### config.mk
export PLATFORM = asap7
export DESIGN_NAME = div
export DESIGN_NICKNAME = d
export VERILOG_FILES = /design/src/rtl/div.sv
export SDC_FILE = /design/constraint.sdc
export NUM_CORES = 1
export LEC_CHECK = 0
export BUFFER_PORTS_ARGS = -buffer_cell BUFx2_ASAP7_75t_R
export CAP_MARGIN = 20
export CORE_ASPECT_RATIO = 1.5
export CORE_MARGIN = 2
export CORE_UTILIZATION = 29
export CORNER = TC
export CTS_CLUSTER_DIAMETER = 5
export CTS_CLUSTER_SIZE = 40
export DETAILED_ROUTE_END_ITERATION = 16
export GPL_TIMING_DRIVEN = 1
export PLACE_DENSITY = 0.51
export SLEW_MARGIN = 5
export SYNTH_ARGS = -nofsm -noshare
export SYNTH_HDL_FRONTEND = slang
export SYNTH_SLANG_ARGS = --single-unit
### constraint.sdc
# times in ps, capacitances in fF
create_clock -name clk -period 560 [get_ports clk]
set_clock_uncertainty 20 [all_clocks]
set_input_delay 112 -clock clk [delete_from_list [all_inputs] [get_ports clk]]
set_output_delay 112 -clock clk [all_outputs]
set_load 10 [all_outputs]
### src/rtl/div.sv
// Iterative RV32M divider: one restoring shift-subtract step per cycle,
// with sign fix-up, divide-by-zero and abort handling around the core loop.
module div (
    input  logic        clk,
    input  logic        rst_n,
    input  logic        div_start_i,
    input  logic [2:0]  div_op_i,
    input  logic [31:0] div_dividend_i,
    input  logic [31:0] div_divisor_i,
    input  logic [4:0]  div_rd_addr_i,
    input  logic        div_abort_i,
    output logic        div_busy_o,
    output logic        div_ready_o,
    output logic [31:0] div_result_o,
    output logic [4:0]  div_rd_addr_o
);
    typedef enum logic [1:0] {ST_IDLE, ST_START, ST_CALC, ST_END} state_t;

    state_t      state, state_nxt;
    logic [2:0]  op;
    logic [31:0] dividend, divisor;
    logic [4:0]  rd_addr;
    logic [31:0] quo, rem, dvs;
    logic [4:0]  cnt;

    logic        is_signed, is_rem, div_zero, neg_q, neg_r, ge;
    logic [32:0] shifted, diff;
    logic [31:0] quo_fix, rem_fix, res_val;

    assign is_signed = op[2] & ~op[0];
    assign is_rem    = op[1];
    assign div_zero  = (divisor == 32'd0);
    assign neg_q     = is_signed & (dividend[31] ^ divisor[31]);
    assign neg_r     = is_signed & dividend[31];

    // quo doubles as the dividend shift register: its MSB feeds the remainder
    assign shifted = {rem, quo[31]};
    assign diff    = shifted - {1'b0, dvs};
    assign ge      = ~diff[32];

    assign quo_fix = neg_q ? (~quo + 32'd1) : quo;
    assign rem_fix = neg_r ? (~rem + 32'd1) : rem;

    always_comb begin
        if (div_zero)
            res_val = is_rem ? dividend : 32'hFFFF_FFFF;
        else
            res_val = is_rem ? rem_fix : quo_fix;
    end

    always_ff @(posedge clk or negedge rst_n) begin
        if (!rst_n)
            state <= ST_IDLE;
        else
            state <= state_nxt;
    end

    always_comb begin
        state_nxt = state;
        case (state)
            ST_IDLE:  if (div_start_i) state_nxt = ST_START;
            ST_START: begin
                if (div_abort_i)   state_nxt = ST_IDLE;
                else if (div_zero) state_nxt = ST_END;
                else               state_nxt = ST_CALC;
            end
            ST_CALC: begin
                if (div_abort_i)       state_nxt = ST_IDLE;
                else if (cnt == 5'd31) state_nxt = ST_END;
            end
            ST_END:   state_nxt = ST_IDLE;
            default:  state_nxt = ST_IDLE;
        endcase
    end

    always_comb begin
        div_busy_o    = (state == ST_START) || (state == ST_CALC);
        div_ready_o   = (state == ST_END);
        div_result_o  = div_ready_o ? res_val : 32'd0;
        div_rd_addr_o = div_ready_o ? rd_addr : 5'd0;
    end

    always_ff @(posedge clk or negedge rst_n) begin
        if (!rst_n) begin
            op       <= 3'd0;
            dividend <= 32'd0;
            divisor  <= 32'd0;
            rd_addr  <= 5'd0;
            quo      <= 32'd0;
            rem      <= 32'd0;
            dvs      <= 32'd0;
            cnt      <= 5'd0;
        end else begin
            case (state)
                ST_IDLE: if (div_start_i) begin
                    op       <= div_op_i;
                    dividend <= div_dividend_i;
                    divisor  <= div_divisor_i;
                    rd_addr  <= div_rd_addr_i;
                end
                ST_START: if (!div_zero) begin
                    quo <= (is_signed && dividend[31]) ? (~dividend + 32'd1) : dividend;
                    dvs <= (is_signed && divisor[31])  ? (~divisor + 32'd1)  : divisor;
                    rem <= 32'd0;
                    cnt <= 5'd0;
                end
                ST_CALC: begin
                    rem <= ge ? diff[31:0] : shifted[31:0];
                    quo <= {quo[30:0], ge};
                    cnt <= cnt + 5'd1;
                end
                default: ;
            endcase
        end
    end
endmodule

# == Word-level counts from Yosys, hierarchy flattened ==
# Index checks and enable logic that the tools add are counted.
# op_classes
mux,22
bitwise,11
n_reduce_logical,10
eq_ne,7
n_addsub,6
# op_table
operator,n
32-bit two-way mux,11
"32-bit by 1-bit adder with 32-bit output, second input constant",4
32-bit NOT,4
32-bit case mux with 2 select lines,2
33-bit by 32-bit subtractor with 33-bit output,1
32-bit zero test,1
5-bit two-way mux,2
5-bit case mux with 2 select lines,1
2-bit two-way mux,4
2-bit case mux with 4 select lines,1
2-bit AND reduction,4
"5-bit by 1-bit adder with 5-bit output, second input constant",1
"5-bit equality test, second input constant",1
"2-bit equality test, second input constant",2
"2-bit inequality test, second input constant",2
1-bit bitwise AND,3
"3-bit inequality test, second input constant",1
1-bit NOT,3
"2-bit by 1-bit equality test with 1-bit output, second input constant",1
1-bit logical AND,2
2-bit zero test,1
2-bit nonzero test,1
1-bit logical OR,1
1-bit two-way mux,1
1-bit XOR,1
# word_totals
word_cells,65
register_bits,175
inputBits,76
out_inout_bits,39

# == Depth between registers and ports, before layout ==
# Gate-level depths: netlist (run 1).
# depth
word_depth,7
depth_mapped,15
mapped_depth_nobuf,13

# == Least setup slack after synthesis (run 1) ==
# No wires, ideal clock.
# synth_path
path_kind,register to output
from,register rem[2]
to,output port div_result_o[25]
setup_slack_ps,-10.6
path_buffers,0
arrival_ps,438.6
required_ps,428.0
path_stages_with_launch,10
cell_sequence,DFFASRHQNx1 > AND5x2 > AND5x2 > AND4x2 > AND3x1 > AND3x1 > AO21x1 > XNOR2x2 > OA211x2 > AOI211x1
# synth_via
elab_chain_len,6
# synth_rtl
item,line,text
start: declaration,23,"logic [31:0] quo, rem, dvs;"
start signal: assignment,108,rem <= ge ? diff[31:0] : shifted[31:0];
32-bit NOT,42,assign rem_fix = neg_r ? (~rem + 32'd1) : rem;
32-bit by 1-bit adder with 32-bit output,42,
32-bit two-way mux,42,
32-bit two-way mux,48,res_val = is_rem ? rem_fix : quo_fix;
32-bit two-way mux,45,if (div_zero)
32-bit two-way mux,79,div_result_o = div_ready_o ? res_val : 32'd0;
end: declaration,14,"output logic [31:0] div_result_o,"
# Every way passes these cells.

# == Worst setup path after layout (run 1) ==
# layout_path
from,register divisor[3]
to,output port div_result_o[1]
# layout_via
elab_chain_len,3
# layout_rtl
item,line,text
start: declaration,21,"logic [31:0] dividend, divisor;"
start signal: assignment,98,divisor <= div_divisor_i;
32-bit zero test,32,assign div_zero = (divisor == 32'd0);
32-bit two-way mux,45,
32-bit two-way mux,79,
# Every way passes these cells.

==> metrics, run 1 <==
nature of the critical path startpoint flop; DR pass1 iterations 4; CP Capture Type output port; Die Height approximately 37 µm; Synth top area share a little under a third; synthesized area between 200 and 250 µm²; Final Max Slew Viols 0; most frequent cells in the layout 261 x AO21x1, 175 x DFFASRHQNx1, 175 x TIEHIx1; CTS Buf Count 17; main combinational cell family by area after synthesis compound AO/OA/AOI/OAI gates; starting DRC count in detailed routing 266; via/cell ratio 7.511; WL per Instance ~2.8 µm; final net count a little under 2,000; simple-gate area share of the yosys netlist 21.52%; Unique masters post-synth 51; Compound-Gate Fraction of Synth Area a little over a quarter; internal reg-to-reg setup slack approximately 24 ps; vias 16,170; Lkg Pwr about 0.21 µW; min Tclk post-route around 640 ps; fin crit share 113.4%; final hold slack roughly 12 ps; Die Area between 900 and 1000 µm²; Max VDD drop roughly 3000 µV; Worst path max stage delay about 61 ps; clock buffer depth 2; final worst slack -75.22 ps; XOR/XNOR share of the synthesized area 13.94%; CP required ~430 ps; Post-Synthesis Cells approximately 1,600; maxcap violations 0; clk slew on worst S/H paths around 14 ps; post-synthesis adder-cell area fraction less than 1%; Synth area leader DFFASRHQNx1; clock sink count around 180; max_slew headroom between 20% and 30%; hpwl dp around 4800 µm; failing checks negative setup slack; Critical-path top delay cell DFFASRHQNx1; # rows around 120; DR DRC count 0; WS Path Type reg -> out; Layout area overhead 18.43%; CTS tree done; clock root cell BUFx8; Initial Utilization 29.30%; Routed Antenna Nets 0; Hold-fix buffers, CTS 0; Critical R2R Launch rem[0]; ANT cells 0; Synthesis Warnings 1; maximum fanout along the worst path 7; Place WS ~0.52 ps; Top-Level Pins approximately 120; vias in the first global route between 10,000 and 15,000; cell area power density 8075 nW/µm²; GP Congestion a little under 0.6; Highest Clock Rate 1574 MHz; register bit total from synthesis 175; outcome finished, violations left; Final setup viols 32; IO buf count between 100 and 150; Hold Path Class in -> async; top_reg_cell synth DFFASRHQNx1; cells along the critical path AND5x2, AND3x1, AND2x4, AND3x4, AND4x2, AND5x2, NAND2x2, AND3x1, OR3x1, OA211x2, BUFx6f; Reg-to-Reg End rem[7]; Die Wd around 26 µm; total gr overflow 0; sequential area share after synthesis between 30% and 40%; share of layout cells above drive strength 1 38.83%; largest net degree at the start of global routing 63; CP startpoint divisor[3]; overall routing resource usage around 7.5%; CP arrival between 500 and 600 ps; Avg Inst Size Synth roughly 0.13 µm²; Clock Latency Late Sink roughly 89 ps; H-tree levels 4; top cells by area, synth DFFASRHQNx1 32%, AO21x1 11%, XNOR2x2 9.0%, NOR2x1 4.9%, AND2x2 4.6%; Fin. Hold Viols 0; R2R cell count 14; first-pass GRT wire length slightly below 9000 µm; RSZ-0062 raised after global routing true; leading cell type in the layout, fill and taps excluded AO21x1; FFs w/ async S/R, synth 100.0%; Routed WL between 6000 and 7000 µm; Worst Tran Pin Value approximately 230 ps; Core Region just over 700 µm²
worst max path at each step:
stage | to | slack [ps] | depth (start not counted)
6_report | div_result_o[1] | -75 | 11
2_1_floorplan | div_result_o[24] | -4 | 9
3_3_place_gp | div_result_o[28] | 4 | 11
4_1_cts | div_result_o[1] | -80 | 11
3_5_place_dp | div_result_o[28] | 0.5 | 11
5_1_grt | div_result_o[1] | -87 | 11
where the power goes:
group	switching, µW	total, µW	internal (µW)
Sequential	148	597	449
Clock	164	393	229
Combinational	474	1010	538
Total	786	2000	1220
final cells by class:
cell class | instances | area, µm²
fillers | 3477 | 466.5
multi-input cells | 1182 | 131.5
flip-flops and latches | 175 | 66.34
repair buffers | 261 | 24.63
tie cells | 175 | 7.655
well taps | 242 | 7.057
clock buffers | 23 | 5.978
inverters | 88 | 3.893
clock inverters | 7 | 0.8748
routing by layer:
| metal | share of wire (%) | wire length [µm] | global-route usage, % |
|---|---|---|---|
| M2 | 33 | 1998 | 13.84 |
| M3 | 57 | 3484 | 18.20 |
| M4 | 6.0 | 365 | 1.709 |
| M5 | 3.6 | 217 | 2.017 |
| M6 | 0 | 0 | 0 |
| M7 | 0 | 0 | 0 |
metrics by stage:
step	cells	setup TNS (ps)	area [µm²]	utilization, %	total power, µW
after floorplan	1727	-4.410	217.1	-	1412
after global placement	2104	0	235.6	32.97	1597
after detailed placement	2104	0	235.6	32.97	1601
after CTS	2146	-2110	247.0	34.56	2005
after global routing	2153	-2455	247.9	34.70	2069
final	2153	-2023	247.9	34.70	2002
registers in the layout, summed over array words and instances, names as in the netlist, 3 cells and up:
register  flops
rem          32
cnt           5
dividend     32
quo          32
op            3
dvs          32
divisor      32
rd_addr       5
cells in the mapped netlist (all sizes together), types with 10 or more instances:
cell and count:
AND3 85, INV 88, AND2 112, AND5 10
AO22 10, OR3 55, OAI22 27, AO221 14
AO32 27, AND4 24, OAI21 36, BUF 108
OA21 32, NOR2 118, AOI211 10, NAND2 50
AO21 265, DFFASRHQN 175, OR2 23, XOR2 54
OA211 46, XNOR2 127, MAJ 12
cell families (layout without fill, tap and decap cells):
family / after synthesis / in the layout
compound gates: 502 / 502
xor+xnor: 181 / 181
fa+ha+maj: 13 / 13
buf+inv: 196 / 379
flops: 175 / 175
other cells: 1 / 175
simple gates: 485 / 486
worst max-delay path, delay by kind of cell, from the launching register on:
| kind | cells | cell delay (ps) |
|---|---|---|
| AOI/OAI and AO/OA | 1 | 39 |
| buffers and inverters | 1 | 26 |
| DFF | 1 | 61 |
| and+or+nand+nor | 9 | 285 |
timing repair:
item                                   in CTS  in global routing
endpoints found under the hold margin       0                  0
pin swaps                                  18                  9
setup endpoints to repair                  32                 42
gates cloned                                1                  0
setup buffers                              11                  7
gates resized for setup                   112                  7
(Power assumes the default switching activity.)
==> run 2, diff against run 1 <==
Settings changed: CORE_UTILIZATION 29 to 50, CTS_BUF_LIST set to BUFx16f_ASAP7_75t_R, PLACE_DENSITY 0.51 to 0.75.
==> metrics, run 2 (synthesis results as in run 1) <==
Fin. Hold Viols 0; WS Path Type reg -> out; fin crit share 108.6%; Final setup viols 32; vias in the first global route 14,690; Hold Path Class in -> async; clk slew on worst S/H paths 17 ps; hpwl dp between 4000 and 5000 µm; clock sink count approximately 180; Layout area overhead 17.43%; DR DRC count 0; first-pass GRT wire length 8099 µm; Initial Utilization about half; cells along the critical path AND5x2, AND3x1, AND2x4, AND3x4, AND4x2, AND5x2, NAND2x2, AND3x1, OR3x1, OA211x2, BUFx6f; GP Congestion 0.6282; CP required ~430 ps; Layout Utilization 59.51%; clock root cell BUFx16f; max_slew headroom 32.90%; Routed WL approximately 5400 µm; leading cell type in the layout, fill and taps excluded AO21x1; total gr overflow 0; Worst Tran Pin Value approximately 210 ps; Core Region roughly 410 µm²; Max VDD drop slightly above 3000 µV; maxcap violations 0; most frequent cells in the layout 261 x AO21x1, 175 x DFFASRHQNx1, 175 x TIEHIx1; Lkg Pwr 0.2105 µW; IO buf count roughly 110; WL per Instance between 2 and 3 µm; # rows 92; Die Wd 20.71 µm; final net count about 2,000; nature of the critical path startpoint flop; Routed Antenna Nets 0; ANT cells 0; Hold-fix buffers, CTS 0; maximum fanout along the worst path 7; RSZ-0062 raised after global routing true; Top-Level Pins approximately 120; starting DRC count in detailed routing between 300 and 400; largest net degree at the start of global routing 86; CTS Buf Count 17; CTS tree done; overall routing resource usage around a tenth; Place WS between 2 and 3 ps; share of layout cells above drive strength 1 38.27%; Die Area between 600 and 700 µm²; cell area power density between 8000 and 9000 nW/µm²; final hold slack between 30 and 40 ps; Post-DP Area between 200 and 250 µm²; Highest Clock Rate around 1600 MHz; CP Capture Type output port; Die Height a little under 30 µm; Worst path max stage delay roughly 62 ps; H-tree levels 4; vias between 15,000 and 20,000; Finished Cell Area between 200 and 250 µm²; clock buffer depth 2; R2R cell count 14; DR pass1 iterations 4; failing checks negative setup slack; Critical-path top delay cell DFFASRHQNx1; Clock Latency Late Sink between 60 and 70 ps; final worst slack -47.98 ps; via/cell ratio roughly 7.8; outcome finished, violations left; CP arrival ~480 ps; Final Max Slew Viols 0; min Tclk post-route between 600 and 700 ps
-- run 2: cell types whose count changed in the layout (fill, tap and decap cells not counted), sizes merged --
cell     change
BUF         -30
CKINVDC      +6
INV          +2
-- run 2: critical path, delay by kind of cell (launching register included) --
| family | cells | cell delay [ps] |
|---|---|---|
| AND/OR/NAND/NOR | 9 | 281 |
| AO/OA/AOI/OAI | 1 | 38 |
| buffers and inverters | 1 | 25 |
| flip-flops | 1 | 62 |
-- run 2: power by group --
group	switching [µW]	total [µW]	internal (µW)	leakage, µW
clock network	185	412	227	0.0109
logic	468	1000	537	0.171
registers	150	599	449	0.0287
total	803	2020	1210	0.211
-- run 2: what timing repair did --
action,in CTS,in global routing
setup endpoints to repair,32,34
setup buffers,9,4
pin swaps,20,8
gates resized for setup,111,4
gates cloned,1,0
-- run 2: path summary, 6_finish.rpt --
| check | from | endpoint | slack (ps) |
|---|---|---|---|
| worst max-delay path | divisor[3] | div_result_o[1] | -48 |
| worst min-delay path | rst_n | divisor[20] | 30 |
| worst max register to register | rem[0] | rem[0] | 19 |
| worst min register to register | rem[27] | rem[27] | 50 |
| max in group asynchronous | rst_n | quo[0] | 320 |
| min in group clk | div_abort_i | state[1] | 38 |
-- run 2: cell type report --
class,instances,area [µm²]
tap,184,5.365
inverter,88,3.893
clock inverter,15,3.149
multi-input combinational,1182,131.7
timing repair buffer,237,22.29
fill,2071,167.3
tie,175,7.655
clock buffer,17,5.453
sequential,175,66.34
-- run 2: routing by layer --
layer / GRT usage, % / wire length (µm) / vias up
M6: 0 / 0 / 0
M5: 2.975 / 197 / 0
M7: 0 / 0 / -
M1: - / - / 5873
M2: 20.14 / 1585 / 9114
M4: 2.793 / 567 / 131
M3: 25.23 / 3024 / 1084
-- run 2: per-stage QoR --
| stage | cells | setup TNS [ps] | total power (µW) |
|---|---|---|---|
| final | 2073 | -1030 | 2015 |
| after detailed placement | 2027 | 0 | 1580 |
| after global routing | 2073 | -1304 | 2071 |
| after global placement | 2027 | 0 | 1571 |
| after CTS | 2069 | -1065 | 2000 |
| after floorplan | 1727 | -4.410 | 1412 |
==> run 3, diff against run 2 <==
Settings changed: CORE_MARGIN 2 to 1, CORE_UTILIZATION 50 to 59, PLACE_DENSITY 0.75 to 0.85.
==> metrics, run 3 (synthesis results as in run 1) <==
maxcap violations 0; Hold Path Class in -> async; CTS Buf Count 17; final worst slack -48.76 ps; failing checks negative setup slack; Core Region between 300 and 400 µm²; RSZ-0062 raised after global routing true; max_slew headroom between 40% and 50%; internal reg-to-reg setup slack around 11 ps; # rows between 80 and 90; most frequent cells in the layout 260 x AO21x1, 175 x DFFASRHQNx1, 175 x TIEHIx1; hpwl dp approximately 3900 µm; Worst path max stage delay 65 ps; Lkg Pwr between 0.2 and 0.25 µW; vias in the first global route about 15,000; Layout Cells excl Fill between 2,000 and 2,500; Clk pwr share about a fifth; Hold-fix buffers, CTS 0; min Tclk post-route 608.8 ps; Final Max Slew Viols 0; internal power 1215 µW; Critical R2R Launch rem[0]; Die Height ~25 µm; Initial Utilization between 50% and 60%; ANT cells 0; clk slew on worst S/H paths roughly 20 ps; CP startpoint divisor[2]; leading cell type in the layout, fill and taps excluded AO21x1; Final setup viols 32; Layout area overhead 18.00%; CTS tree done; Routed WL about 5200 µm; Clock Latency Late Sink 65 ps; cell area power density 8175 nW/µm²; WS Path Type reg -> out; Place WS -4.630 ps; Critical-path top delay cell DFFASRHQNx1; final net count approximately 2,000; clock root cell BUFx16f; nature of the critical path startpoint flop; fin crit share 108.7%; total gr overflow 0; Die Wd roughly 17 µm; clock buffer depth 2; CP arrival 477 ps; starting DRC count in detailed routing about 600; Worst Tran Pin Value approximately 180 ps; CP required between 400 and 500 ps; Flop pwr share between 20 and 30%; DR pass1 iterations 4; Highest Clock Rate 1643 MHz; Switching Power approximately 800 µW; Fin. Hold Viols 0; via/cell ratio about 8; placed insts 2,013; first-pass GRT wire length slightly below 8000 µm; IO buf count roughly 110; Max VDD drop ~3500 µV; cells along the critical path AND5x2, AND3x4, AND2x4, AND3x4, AND4x2, AND5x2, NAND2x2, BUFx6f, OR3x1, OA211x2, BUFx6f; vias between 15,000 and 20,000; WL per Instance approximately 2.5 µm; share of layout cells above drive strength 1 around 39%; largest net degree at the start of global routing 73; clock sink count approximately 180; maximum fanout along the worst path 5; outcome finished, violations left; Routed Antenna Nets 0; Comb power frac about 50%; Top-Level Pins about 120; overall routing resource usage 14.28%; CP Capture Type output port; sw frac ~40%; DR DRC count 0; GP Congestion 0.6997; Die Area roughly 440 µm²; H-tree levels 4
## run 3: changes by cell type in the layout (fill, tap and decap cells not counted), sizes merged
| cell | change |
|---|---|
| NAND2 | +1 |
| BUF | +14 |
| INV | +1 |
| CKINVDC | -1 |
## run 3: per-layer routing
metal  part of all wire (%)  GRT usage (%)  up-vias  wire length (µm)
M5                      4.3          4.187        4               223
M7                    0.038        0.06505        -                 2
M6                    0.096              0        2                 5
M4                       12          3.181      198               639
M2                       28          27.81     9008              1445
M3                       56          33.48     1368              2899
M1                        -              -     5906                 -
## run 3: final timing paths
path	to	cells after the start
max in group asynchronous	divisor[22]	2
hold / removal	dividend[16]	1
setup reg to reg	rem[7]	14
hold reg to reg	rem[27]	1
min in group clk	state[1]	2
setup / recovery	div_result_o[27]	11
## run 3: critical path, delay by kind of cell (launching register included)
kind,cells,cell delay (ps)
flip-flops,1,65
AND/OR/NAND/NOR,8,253
AO/OA/AOI/OAI,1,39
buffers and inverters,2,49
## run 3: final cells by class
class                      instances  area (µm²)
clock buffer                      17       5.453
clock inverter                    15       2.916
fill                            1612       104.9
inverter                          88       3.893
multi-input combinational       1183       132.0
sequential                       175       66.34
tap                              170       4.957
tie                              175       7.655
timing repair buffer             251       23.84
## run 3: repair_timing
item	in CTS	in global routing
setup buffers	19	8
setup endpoints to repair	32	41
pin swaps	20	23
resized for setup	114	6
cloned	2	0
## run 3: per-stage QoR
stage / setup TNS, ps / total power, µW / instance area [µm²] / utilization, % / hold WS [ps]
floorplan: -4.410 / 1412 / 217.1 / - / 43.30
global placement: 0 / 1555 / 231.9 / 65.88 / 49.37
detailed placement: -4.630 / 1570 / 231.9 / 65.88 / 50.20
CTS: -1047 / 1997 / 246.0 / 69.88 / 37.24
global route: -1425 / 2070 / 247.0 / 70.19 / 40.57
finish: -1190 / 2020 / 247.0 / 70.19 / 35.91
## run 3: power groups by stage
stage / logic, µW / clock network [µW] / registers (µW)
final: 1010 / 413 / 597
after floorplan: 830 / 0 / 582
after detailed placement: 969 / 0 / 600
after global routing: 1040 / 424 / 604
after CTS: 990 / 413 / 595
after global placement: 958 / 0 / 597
